$ cat config.mk
export PLATFORM = ihp-sg13g2
export DESIGN_NAME = uart_rx_os
export DESIGN_NICKNAME = d
export VERILOG_FILES = /design/src/rtl/uart_rx_os.sv
export SDC_FILE = /design/constraint.sdc
export NUM_CORES = 1
export LEC_CHECK = 0
export ABC_AREA = 1
export BUFFER_PORTS_ARGS = -buffer_cell sg13g2_buf_2
export CAP_MARGIN = 20
export CELL_PAD_IN_SITES_DETAIL_PLACEMENT = 0
export CELL_PAD_IN_SITES_GLOBAL_PLACEMENT = 1
export CORE_MARGIN = 20
export CORE_UTILIZATION = 43
export CTS_BUF_LIST = sg13g2_buf_8
export DETAILED_ROUTE_END_ITERATION = 16
export PLACE_DENSITY = 0.81
export SLEW_MARGIN = 5
export SYNTH_ARGS = -nofsm -noshare
export SYNTH_HDL_FRONTEND = slang
export SYNTH_SLANG_ARGS = --single-unit
$ cat constraint.sdc
create_clock -name clk_in -period 1.2 [get_ports clk_in]
set_clock_uncertainty 0.2 [all_clocks]
set_input_delay 0.12 -clock clk_in [delete_from_list [all_inputs] [get_ports clk_in]]
set_output_delay 0.12 -clock clk_in [all_outputs]
set_load 0.01 [all_outputs]
$ cat src/rtl/uart_rx_os.sv
// UART receiver on the board clock. The baud x16 tick is synchronized and
// edge-detected into a strobe, and all bit timing counts those strobes.
module uart_rx_os #(
    parameter int DATA_BITS  = 8,
    parameter int OVERSAMPLE = 16,
    parameter int PARITY_EN  = 0,
    parameter int PARITY_ODD = 0
) (
    input  logic                 clk_in,
    input  logic                 reset,
    input  logic                 tick_16x,
    input  logic                 rx,
    output logic [DATA_BITS-1:0] data_out,
    output logic                 data_valid,
    output logic                 frame_err,
    output logic                 parity_err,
    output logic                 busy
);

    localparam int TW = $clog2(OVERSAMPLE);
    localparam int BW = $clog2(DATA_BITS);
    localparam logic [TW-1:0] MID_CNT  = TW'(OVERSAMPLE / 2 - 1);
    localparam logic [TW-1:0] LAST_CNT = TW'(OVERSAMPLE - 1);
    localparam logic [BW-1:0] LAST_BIT = BW'(DATA_BITS - 1);
    localparam logic          ODD_SEL  = 1'(PARITY_ODD);

    typedef enum logic [2:0] {
        S_IDLE   = 3'd0,
        S_START  = 3'd1,
        S_DATA   = 3'd2,
        S_PARITY = 3'd3,
        S_STOP   = 3'd4,
        S_BREAK  = 3'd5
    } state_t;

    state_t               state_r, state_nxt_s;
    logic                 rx_meta_r, rx_sync_r;
    logic                 tick_meta_r, tick_sync_r, tick_prev_r;
    logic                 strobe_s, sample_s;
    logic [TW-1:0]        tick_cnt_r;
    logic [BW-1:0]        bit_cnt_r;
    logic [DATA_BITS-1:0] shift_reg_r;
    logic                 par_bad_r;
    logic                 valid_s, ferr_s, perr_s, load_s;

    // True when received data plus parity bit do not match the selected parity.
    function automatic logic parity_fail_f(input logic [DATA_BITS-1:0] d, input logic p);
        return ((^d) ^ p) != ODD_SEL;
    endfunction

    // Two-flop synchronizers for rx and tick, plus a third tick flop for edge detect.
    always_ff @(posedge clk_in or negedge reset) begin
        if (!reset) begin
            rx_meta_r   <= 1'b1;
            rx_sync_r   <= 1'b1;
            tick_meta_r <= 1'b0;
            tick_sync_r <= 1'b0;
            tick_prev_r <= 1'b0;
        end else begin
            rx_meta_r   <= rx;
            rx_sync_r   <= rx_meta_r;
            tick_meta_r <= tick_16x;
            tick_sync_r <= tick_meta_r;
            tick_prev_r <= tick_sync_r;
        end
    end

    assign strobe_s = tick_sync_r & ~tick_prev_r;

    // START samples at mid-bit; the counter is then realigned to 0, so later
    // sample points fall on the wrap, exactly OVERSAMPLE strobes apart.
    always_comb begin
        if (state_r == S_START) begin
            sample_s = strobe_s && (tick_cnt_r == MID_CNT);
        end else begin
            sample_s = strobe_s && (tick_cnt_r == LAST_CNT);
        end
    end

    // FSM state register.
    always_ff @(posedge clk_in or negedge reset) begin
        if (!reset) begin
            state_r <= S_IDLE;
        end else begin
            state_r <= state_nxt_s;
        end
    end

    // FSM next-state logic.
    always_comb begin
        state_nxt_s = state_r;
        case (state_r)
            S_IDLE:   if (!rx_sync_r) state_nxt_s = S_START; else state_nxt_s = S_IDLE;
            S_START:  if (sample_s) state_nxt_s = rx_sync_r ? S_IDLE : S_DATA; else state_nxt_s = S_START;
            S_DATA: begin
                if (sample_s && (bit_cnt_r == LAST_BIT)) begin
                    state_nxt_s = (PARITY_EN != 0) ? S_PARITY : S_STOP;
                end else begin
                    state_nxt_s = S_DATA;
                end
            end
            S_PARITY: if (sample_s) state_nxt_s = S_STOP; else state_nxt_s = S_PARITY;
            S_STOP:   if (sample_s) state_nxt_s = rx_sync_r ? S_IDLE : S_BREAK; else state_nxt_s = S_STOP;
            S_BREAK:  if (rx_sync_r) state_nxt_s = S_IDLE; else state_nxt_s = S_BREAK;
            default:  state_nxt_s = S_IDLE;
        endcase
    end

    // FSM output decode: result pulses at the stop-bit sample point.
    always_comb begin
        valid_s = 1'b0;
        ferr_s  = 1'b0;
        perr_s  = 1'b0;
        load_s  = 1'b0;
        case (state_r)
            S_STOP: begin
                if (sample_s) begin
                    load_s  = 1'b1;
                    perr_s  = par_bad_r;
                    ferr_s  = ~rx_sync_r;
                    valid_s = rx_sync_r & ~par_bad_r;
                end else begin
                    load_s  = 1'b0;
                end
            end
            default: begin
                load_s = 1'b0;
            end
        endcase
    end

    // Bit timing counters, shift register, parity status and registered outputs.
    always_ff @(posedge clk_in or negedge reset) begin
        if (!reset) begin
            tick_cnt_r  <= '0;
            bit_cnt_r   <= '0;
            shift_reg_r <= '0;
            par_bad_r   <= 1'b0;
            data_out    <= '0;
            data_valid  <= 1'b0;
            frame_err   <= 1'b0;
            parity_err  <= 1'b0;
            busy        <= 1'b0;
        end else begin
            if (state_r == S_IDLE) begin
                tick_cnt_r <= '0;
            end else if (strobe_s) begin
                if ((state_r == S_START && sample_s) || tick_cnt_r == LAST_CNT) begin
                    tick_cnt_r <= '0;
                end else begin
                    tick_cnt_r <= tick_cnt_r + TW'(1);
                end
            end else begin
                tick_cnt_r <= tick_cnt_r;
            end

            if (state_r == S_IDLE || state_r == S_START) begin
                bit_cnt_r <= '0;
            end else if (state_r == S_DATA && sample_s) begin
                bit_cnt_r   <= bit_cnt_r + BW'(1);
                shift_reg_r <= {rx_sync_r, shift_reg_r[DATA_BITS-1:1]};
            end else begin
                bit_cnt_r <= bit_cnt_r;
            end

            if (state_r == S_IDLE) begin
                par_bad_r <= 1'b0;
            end else if (state_r == S_PARITY && sample_s) begin
                par_bad_r <= parity_fail_f(shift_reg_r, rx_sync_r);
            end else begin
                par_bad_r <= par_bad_r;
            end

            if (load_s) begin
                data_out <= shift_reg_r;
            end else begin
                data_out <= data_out;
            end
            data_valid <= valid_s;
            frame_err  <= ferr_s;
            parity_err <= perr_s;
            busy       <= (state_nxt_s != S_IDLE);
        end
    end

endmodule

==> run_results.csv, run 1 <==
group,metric,value,unit
pwr,p_sw_share,20.5,%
layout,syn_to_final_growth,31.1,%
global_route,grt_pass1_wl,7.93,mm
pwr,power_per_cell_area,841,mW/mm²
pwr,pwr-share-comb,15.4,%
place,gp_congestion,0.480,
clock_tree,cts_max_level,3,
timing,worst_slew_pin_slew,0.203,ns
critical_path,worst_setup_path_end_kind,"flip-flop",
floorplanning,dieArea,0.0149,mm²
layout,finish.instance_area,0.00381,mm²
route,wl,5.13,mm
pwr,clkPwrFrac,28.2,%
critical_path,cp_data_arrival_time,1.11,ns
layout,fillCellCount,351,
route,drtAntennaViolNets,0,
timing,max_slew_margin,91.9,%
pwr,pwr-share-seq,56.4,%
route,dr.pass1.iters,4,
global_route,grt_max_degree,9,
floorplanning,fp.dieH,122,µm
global_route,grt_pass1_vias,1342,
layout,final_common_cell,"buf_1",
timing,min_period,1.27,ns
synthesis,synth-seq-cells,36,
pwr,p_sw,0.658,mW
critical_path,cp-start-kind,"flip-flop",
route,dr.first_iter.drc_count,34,
timing,fmax,787,MHz
clock_tree,tritoncts,"built",
floorplanning,ios,16,
layout,post_route_cells_drive_above_1_share,26.4,%
synthesis,synthCells,168,
synthesis,yosysSeqAreaShare,60.6,%
clock_tree,cts.clk_slew.worst_paths,0.03,ns
route,detail_route.wl_per_cell,21.2,µm
place,hpwlAfterDp,3.48,mm
worst_hold_path,hold_class,"flip-flop to flip-flop",
place,portBuffers,15,
synthesis,syn-cell-area,0.00291,mm²
clock_tree,clk_path_buf_depth,2,
clock_tree,cts.sinks,36,
clock_tree,cts-root-buf,"buf_8",
pwr,leakagePower,193,nW
critical_path,path_max_fanout,8,
flow_run,maxCapViolations,0,
route,drt-metal2-wl,2.92,mm
route,drc,0,
route,wl_metal4,190,µm
timing,setup_violations,23,
floorplanning,die_w,122,µm
floorplanning,initial_core_util,44.6,%
route,num_vias,1360,
timing,rsz0062_at_grt,"yes",
critical_path,required,1.04,ns
run_status,violations,"negative setup slack",
global_route,antenna_found_initial,0,
layout,antenna_cells,0,
timing,setup_ws,-0.0705,ns
clock_tree,clk_latency,0.17,ns
global_route,overflow,0,
layout,layout_common_cells,"buf_1, dfrbpq_1, inv_1",
timing,fin_crit_sh,106,%
floorplanning,core.rowCount,21,
timing,slew_viol_final,0,
route,dr_wl_metal3,2.02,mm
timing,hold_viol,0,
synthesis,syn-num-nets,172,
pwr,p_int,2.55,mW
synthesis,ys_warn_count,1,
place,dpl_cell_area,0.00322,mm²
synthesis,synth.distinct_cells,22,
timing,tns,-1.02,ns
layout,nets,241,
synthesis,synth_area_per_cell,17.3,µm²
clock_tree,numCtsBuffers,9,
global_route,gr-usage-all-layers,4.93,%
floorplanning,nWellTaps,0,
pwr,ir_drop,6.09,mV
critical_path,critPathKind,"flip-flop to flip-flop",
timing,hold_slack,0.0112,ns
run_status,status,"finished, violations left",
route,vias_per_cell,5.62,
timing,drv_fanout,0,
floorplanning,coreArea,0.00652,mm²
## registers in the layout (all words and copies together), names as in the netlist
name,cells
bit_cnt_r,3
busy,1
data_out,8
data_valid,1
frame_err,1
par_bad_r,1
parity_err,1
rx_meta_r,1
rx_sync_r,1
shift_reg_r,8
state_r,3
tick_cnt_r,4
tick_meta_r,1
tick_prev_r,1
tick_sync_r,1
## cells by family after synthesis
family	Yosys count	synth area share (%)
mux	3	1.87
simple gates	78	22.3
flops	36	60.6
xor+xnor	6	2.99
buf+inv	25	5.93
compound gates	20	6.24
## worst max-delay path, stage by stage, from the launching register on
cell and delay [ns]:
dfrbpq_2 0.20, inv_4 0.03, nor2_2 0.06, nand3_1 0.12
nand2_2 0.07, nand3_1 0.13, buf_2 0.15, buf_8 0.10
o21ai_1 0.09
## power groups by stage
stage	clock, mW	sequential [mW]	combinational [mW]
4_1_cts	0.916	1.81	0.448
6_report	0.903	1.81	0.494
3_3_place_gp	0	1.82	0.337
2_1_floorplan	0	1.82	0.215
5_1_grt	0.965	1.81	0.540
3_5_place_dp	0	1.82	0.359
## layer usage
layer   GRT usage [%]  up-vias  share of wire (%)
Metal5              0        -                  0
Metal4          0.130        0                3.7
Metal3           7.48       31                 39
Metal2           12.8      614                 57
Metal1              -      715                  -
## stage by stage
step,instances,util (%),power (mW),setup slack (ns)
CTS,236,56.4,3.17,-0.0411
finish,242,58.5,3.20,-0.0705
detailed placement,206,49.3,2.18,-0.103
floorplan,168,-,2.04,0.00769
global route,242,58.5,3.32,-0.139
global placement,206,49.3,2.15,-0.0420
## cell type report
| cell class | count | area, µm² | share of cell area (%) |
|---|---|---|---|
| timing repair buffer | 61 | 593 | 15.6 |
| clock buffer | 9 | 212 | 5.57 |
| clock inverter | 7 | 38.1 | 1.00 |
| inverter | 22 | 136 | 3.57 |
| multi-input combinational | 107 | 1060 | 27.9 |
| sequential | 36 | 1770 | 46.4 |
## synth_stat cells
cell type  instances  area [µm²]
nand2_1           25         181
nor2b_1            1        9.07
nor2_1            17         123
xnor2_1            3        43.5
nor2_2             2        21.8
inv_1             20         109
a21oi_1            7        63.5
o21ai_1           13         118
dfrbpq_1          36        1760
nor3_1             8        72.6
and2_1             2        18.1
nor4_1             2        21.8
nand2_2            3        32.7
xor2_1             3        43.5
nand3_1           12         109
nand4_1            1        10.9
inv_4              2        21.8
buf_2              2        18.1
buf_8              1        23.6
mux2_1             3        54.4
nand2b_1           4        36.3
nand3b_1           1        12.7
## worst paths after layout
kind / start / to / slack, ns / cells past startpoint
setup / recovery: state_r[0] / data_out[6] / -0.07 / 8
hold / removal: tick_sync_r / tick_prev_r / 0.01 / 0
setup reg to reg: state_r[0] / data_out[6] / -0.07 / 8
hold reg to reg: tick_sync_r / tick_prev_r / 0.01 / 0
max in group asynchronous: reset / data_out[6] / 0.53 / 2
min in group asynchronous: reset / shift_reg_r[6] / 0.10 / 2
## what timing repair did
| action | CTS | global route |
|---|---|---|
| hold endpoints to repair | 4 | 0 |
| setup endpoints to repair | 24 | 31 |
| setup buffers | 11 | 6 |
| hold buffers | 4 | 0 |
| pin swaps | 5 | 8 |
| resized for setup | 15 | 19 |
Note: power is estimated with default switching activity, not from simulation.
==> inputs of run 2 (changes only) <==
Settings changed: BUFFER_PORTS_ARGS -buffer_cell sg13g2_buf_2 to -buffer_cell sg13g2_buf_1.
==> run 2 against run 1 <==
The flow still finishes with violations (negative setup slack). Combinational power grew 9.1%. Sequential share of layout area grew 0.070 points. Via count grew 1.1%. Final cell count grew 2.1%. Fmax shrank 1.3%. Critical path depth shrank 2. Global-route usage grew 0.063 points.
==> run_results.csv, run 2 (synthesis results as in run 1) <==
group,metric,value,unit
route,wl_metal4,233,µm
global_route,grt_max_degree,9,
pwr,leakagePower,192,nW
floorplanning,core.rowCount,21,
global_route,antenna_found_initial,0,
flow_run,maxCapViolations,0,
route,vias_per_cell,5.57,
critical_path,slowest_stage,"dfrbpq_2",
critical_path,critPathKind,"flip-flop to flip-flop",
route,dr.pass1.iters,4,
route,num_vias,1375,
critical_path,path_cells,"buf_1 -> buf_1 -> nor3_2 -> nand3_1 -> buf_2 -> mux2_1",
timing,drv_fanout,0,
clock_tree,cts.clk_slew.worst_paths,0.03,ns
pwr,clkPwrFrac,27.8,%
place,gp_congestion,0.480,
timing,min_period,1.29,ns
floorplanning,dieArea,0.0149,mm²
global_route,grt_pass1_vias,1340,
pwr,pwr-share-comb,16.5,%
layout,final_common_cell,"buf_1",
global_route,overflow,0,
clock_tree,cts-root-buf,"buf_8",
critical_path,cp-start-kind,"flip-flop",
place,pre_cts_ws,-0.0584,ns
clock_tree,cts_max_level,3,
place,portBuffers,15,
clock_tree,clk_latency,0.17,ns
layout,antenna_cells,0,
global_route,grt_pass1_wl,7.86,mm
route,dr_wl_metal3,1.97,mm
global_route,gr-usage-all-layers,4.99,%
run_status,violations,"negative setup slack",
floorplanning,coreArea,0.00652,mm²
timing,max_slew_margin,87.3,%
critical_path,worst_setup_path_end_kind,"flip-flop",
critical_path,path_max_fanout,5,
pwr,p_int,2.58,mW
place,hpwlAfterDp,3.44,mm
layout,post_route_cells_drive_above_1_share,16.6,%
route,drc,0,
run_status,status,"finished, violations left",
pwr,p_sw_share,20.9,%
worst_hold_path,hold_class,"flip-flop to flip-flop",
floorplanning,initial_core_util,44.6,%
critical_path,crit_top_cell,"buf_1",
floorplanning,fp.dieH,122,µm
clock_tree,clk_path_buf_depth,2,
timing,setup_violations,25,
route,wl,5.14,mm
layout,nets,246,
timing,hold_viol,0,
layout,syn_to_final_growth,31.0,%
critical_path,cp_data_arrival_time,1.14,ns
floorplanning,nWellTaps,0,
route,dr.first_iter.drc_count,72,
clock_tree,tritoncts,"built",
pwr,ir_drop,10.0,mV
timing,worst_slew_pin_slew,0.319,ns
clock_tree,numCtsBuffers,9,
layout,fin_util,58.5,%
route,detail_route.wl_per_cell,20.8,µm
floorplanning,die_w,122,µm
critical_path,required,1.05,ns
timing,fmax,777,MHz
critical_path,cp_slowest_stage_delay,0.20,ns
route,drtAntennaViolNets,0,
floorplanning,ios,16,
pwr,power_per_cell_area,857,mW/mm²
timing,rsz0062_at_grt,"yes",
timing,setup_ws,-0.0877,ns
layout,layout_common_cells,"buf_1, dfrbpq_1, inv_1",
layout,top_regs,"data_out x8, shift_reg_r x8, tick_cnt_r x4",
timing,slew_viol_final,0,
timing,fin_crit_sh,107,%
pwr,p_sw,0.682,mW
pwr,pwr-share-seq,55.7,%
route,drt-metal2-wl,2.94,mm
clock_tree,cts.sinks,36,
-- run 2: cell types whose count changed in the layout (fill, tap and decap cells not counted) --
cell,change
nand2_1,+5
dfrbpq_2,+1
buf_8,+1
inv_1,+2
nor2_1,+4
buf_2,-15
buf_4,+1
inv_2,-2
nor2_2,-4
dfrbpq_1,-1
buf_1,+18
nand2_2,-5
-- run 2: final timing paths --
| kind | depth (start not counted) | slack, ns | to | from |
|---|---|---|---|---|
| max reg2reg | 6 | -0.09 | data_out[7] | state_r[0] |
| min reg2reg | 0 | 0.008 | tick_prev_r | tick_sync_r |
| max in group asynchronous | 2 | 0.46 | data_out[2] | reset |
| min | 0 | 0.008 | tick_prev_r | tick_sync_r |
| max | 6 | -0.09 | data_out[7] | state_r[0] |
| min in group asynchronous | 1 | 0.20 | tick_cnt_r[3] | reset |
-- run 2: power groups by stage --
stage	Clock (mW)	Combinational, mW	Sequential (mW)
floorplan	0	0.215	1.82
finish	0.907	0.539	1.82
detailed placement	0	0.374	1.83
global placement	0	0.362	1.82
global route	0.973	0.589	1.82
CTS	0.925	0.466	1.81
-- run 2: layout make-up --
type | count | area [µm²]
multi-input combinational | 107 | 1030
inverter | 22 | 132
timing repair buffer | 66 | 626
clock buffer | 9 | 212
clock inverter | 7 | 38.1
sequential | 36 | 1770
fill | 350 | 2710
-- run 2: per-layer routing --
metal	GRT usage, %	part of all wire [%]
Metal5	0	0.019
Metal4	0.0649	4.5
Metal3	7.10	38
Metal2	13.6	57
-- run 2: repair_timing --
item | 4_1_cts | 5_1_grt
endpoints found under the setup margin | 17 | 28
resized for setup | 4 | 16
pin swaps | 4 | 4
setup buffers | 13 | 11
hold buffers | 4 | 0
hold endpoints to repair | 4 | 0
-- run 2: worst max-delay path, delay by kind of cell (launching register included) --
family / cells / cell delay, ns
AND/OR/NAND/NOR: 2 / 0.31
buffers and inverters: 3 / 0.32
multiplexers: 1 / 0.14
flip-flops: 1 / 0.20
-- run 2: per-stage QoR --
| step | std cells | total power [mW] | TNS [ns] | instance area (µm²) | hold slack [ns] |
|---|---|---|---|---|---|
| 2_1_floorplan | 168 | 2.04 | 0 | 2910 | -0.0478 |
| 3_3_place_gp | 206 | 2.18 | -0.0353 | 3250 | -0.0123 |
| 3_5_place_dp | 206 | 2.20 | -0.387 | 3250 | -0.0113 |
| 4_1_cts | 239 | 3.20 | -0.0730 | 3670 | 0.0131 |
| 5_1_grt | 247 | 3.38 | -3.23 | 3810 | 0.0212 |
| 6_report | 247 | 3.26 | -1.11 | 3810 | 0.00845 |
==> inputs of run 3 (changes only) <==
Settings changed: ABC_AREA 1 to default, CORE_UTILIZATION 43 to 44, GPL_TIMING_DRIVEN from default to 0.
==> run 3 against run 2 <==
The flow still finishes with violations (negative setup slack). First-iteration DRC count shrank 19%. Final cell count down 21%. Critical path depth down 1. Global-route usage fell by 0.38 points. Sequential power about the same. Core utilization is 1.9 points higher. Non-clock buffer count is 13 lower. Critical path type unchanged.
==> run_results.csv, run 3 <==
group,metric,value,unit
run_status,status,"finished, violations left",
run_status,violations,"negative setup slack",
clock_tree,numCtsBuffers,9,
layout,layout_common_cells,"buf_1, dfrbpq_1, mux2_1",
place,hpwlAfterDp,2.99,mm
layout,nets,196,
route,drtAntennaViolNets,0,
critical_path,ff2ff_path_depth,5,
timing,tns,-0.731,ns
critical_path,cp_data_arrival_time,1.10,ns
pwr,leakagePower,179,nW
pwr,p_sw_share,19.4,%
critical_path,startpoint,"tick_prev_r",
route,dr.pass1.iters,4,
critical_path,path_max_fanout,8,
timing,slew_viol_final,0,
layout,top_regs,"data_out x8, shift_reg_r x8, tick_cnt_r x4",
route,drc,0,
critical_path,slowest_stage,"nor4_2",
layout,fillCellCount,281,
critical_path,cp_slowest_stage_delay,0.20,ns
clock_tree,cts_max_level,3,
floorplanning,coreArea,0.00602,mm²
global_route,busiest_layer,"Metal2",
layout,antenna_cells,0,
timing,max_slew_margin,90.4,%
synthesis,syn-cell-area,0.00283,mm²
clock_tree,cts.sinks,36,
global_route,globalRoutemetal4Util,0,%
synthesis,synth_area_leader_cell,"dfrbpq_1",
synthesis,yosysSeqAreaShare,62.4,%
synthesis,ys_warn_count,1,
layout,post_route_cells_drive_above_1_share,21.1,%
layout,multi_input_area,0.00102,mm²
global_route,overflow,0,
synthesis,synth-seq-cells,36,
route,dr.first_iter.drc_count,58,
critical_path,critPathKind,"flip-flop to flip-flop",
global_route,grtUsagemetal2,11.6,%
floorplanning,fp.dieH,120,µm
critical_path,reg2reg_to,"shift_reg_r[4]",
clock_tree,clk_path_buf_depth,2,
floorplanning,ios,16,
timing,min_period,1.25,ns
timing,hold_viol,0,
clock_tree,cts.clk_slew.worst_paths,0.03,ns
flow_run,maxCapViolations,0,
global_route,grt_pass1_vias,1143,
critical_path,reg2reg_from,"tick_prev_r",
critical_path,worst_setup_path_end_kind,"flip-flop",
pwr,p_sw,0.606,mW
layout,syn_to_final_growth,28.8,%
timing,setup_violations,20,
synthesis,synth_area_per_cell,21.3,µm²
floorplanning,core.rowCount,20,
timing,worst_slew_pin_slew,0.240,ns
pwr,pwr-share-seq,59.2,%
synthesis,synth.distinct_cells,25,
critical_path,crit_end,"shift_reg_r[4]",
worst_hold_path,hold_class,"flip-flop to flip-flop",
floorplanning,initial_core_util,46.9,%
pwr,clkPwrFrac,28.3,%
route,vias_per_cell,5.80,
timing,setup_ws,-0.0533,ns
critical_path,path_cells,"nand3b_1 -> nor4_2 -> buf_4 -> buf_16 -> mux2_1",
place,pre_cts_ws,-0.318,ns
global_route,grtUsagemetal3,7.34,%
pwr,p_int,2.51,mW
global_route,grt_pass1_wl,7.04,mm
synthesis,ys_top_cells_by_count,"dfrbpq_1, nor2_1, mux2_1, o21ai_1, xnor2_1",
floorplanning,die_w,120,µm
route,wl,4.37,mm
pwr,ir_drop,7.25,mV
pwr,power_per_cell_area,857,mW/mm²
synthesis,yosysTopAreaCellShare,62.4,%
critical_path,cp-start-kind,"flip-flop",
layout,regArea,0.00177,mm²
synthesis,syn-num-nets,137,
layout,final_common_cell,"buf_1",
timing,drv_fanout,0,
synthesis,yosysMostFrequentCell,"dfrbpq_1",
synthesis,ys.flop_type,"dfrbpq_1",
route,detail_route.wl_per_cell,22.5,µm
clock_tree,clk_latency,0.17,ns
global_route,gr-usage-all-layers,4.61,%
global_route,antenna_found_initial,0,
place,portBuffers,15,
global_route,grt_max_degree,9,
timing,fmax,798,MHz
timing,rsz0062_at_grt,"yes",
critical_path,required,1.05,ns
synthesis,yosys-top-cells-area,"dfrbpq_1, mux2_1, nor2_1",
pwr,pwr-share-comb,12.5,%
timing,fin_crit_sh,104,%
route,num_vias,1126,
synthesis,synthCells,133,
critical_path,r2r_slack,-0.05,ns
clock_tree,tritoncts,"built",
pwr,power.total,3.12,mW
clock_tree,cts-root-buf,"buf_8",
floorplanning,nWellTaps,0,
floorplanning,dieArea,0.0144,mm²
place,gp_congestion,0.483,
-- run 3: power groups by stage --
stage	logic (mW)	registers (mW)	clock network (mW)
2_1_floorplan	0.210	1.84	0
3_3_place_gp	0.261	1.85	0
3_5_place_dp	0.289	1.86	0
4_1_cts	0.330	1.84	0.896
5_1_grt	0.435	1.86	0.956
6_report	0.390	1.85	0.884
-- run 3: timing repair --
action / CTS / global route
endpoints found under the setup margin: 27 / 28
hold endpoints to repair: 4 / 0
hold buffers: 4 / 0
setup buffers: 13 / 10
resized for setup: 21 / 15
pin swaps: 6 / 8
-- run 3: logic make-up after synthesis --
logic type / Yosys count / share of synthesized area, %
xor gates and xnor gates: 14 / 7.19
muxes: 15 / 9.63
buffers and inverters: 12 / 3.02
and+or+nand+nor: 38 / 11.6
AOI/OAI and AO/OA: 18 / 6.16
DFF: 36 / 62.4
-- run 3: routing by layer --
layer	wire length (µm)	vias up	part of all wire, %
Metal1	-	595	-
Metal2	2280	509	52
Metal4	184	0	4.2
Metal5	0	-	0
Metal3	1900	22	44
-- run 3: layout make-up --
cell class / count / area share, %
Buffer: 5 / 1.45
Clock inverter: 4 / 0.598
Clock buffer: 9 / 5.83
Timing Repair Buffer: 48 / 14.3
Inverter: 7 / 1.15
Sequential cell: 36 / 48.8
Multi-Input combinational cell: 85 / 27.9
-- run 3: metrics by stage --
step	instance area, µm²	hold WS (ns)	std cells	util [%]
after CTS	3500	0.0175	186	58.1
after floorplan	2830	-0.0478	133	-
final	3640	0.0171	194	60.4
after global placement	2940	-0.0164	148	48.8
after detailed placement	3010	-0.0158	158	50.0
after global routing	3640	0.0265	194	60.4
-- run 3: worst min path at each step --
stage / startpoint / endpoint / slack, ns / depth (start not counted)
global placement: tick_meta_r / tick_sync_r / -0.02 / 0
floorplan: tick_16x / tick_meta_r / -0.05 / 0
detailed placement: tick_meta_r / tick_sync_r / -0.02 / 0
global route: tick_sync_r / tick_prev_r / 0.03 / 0
CTS: tick_sync_r / tick_prev_r / 0.02 / 0
finish: tick_sync_r / tick_prev_r / 0.02 / 0
-- run 3: worst max-delay path, delay by kind of cell (launching register included) --
family        cells  cell delay, ns
buf+inv           2            0.23
mux               1            0.15
simple gates      2            0.38
flops             1            0.18
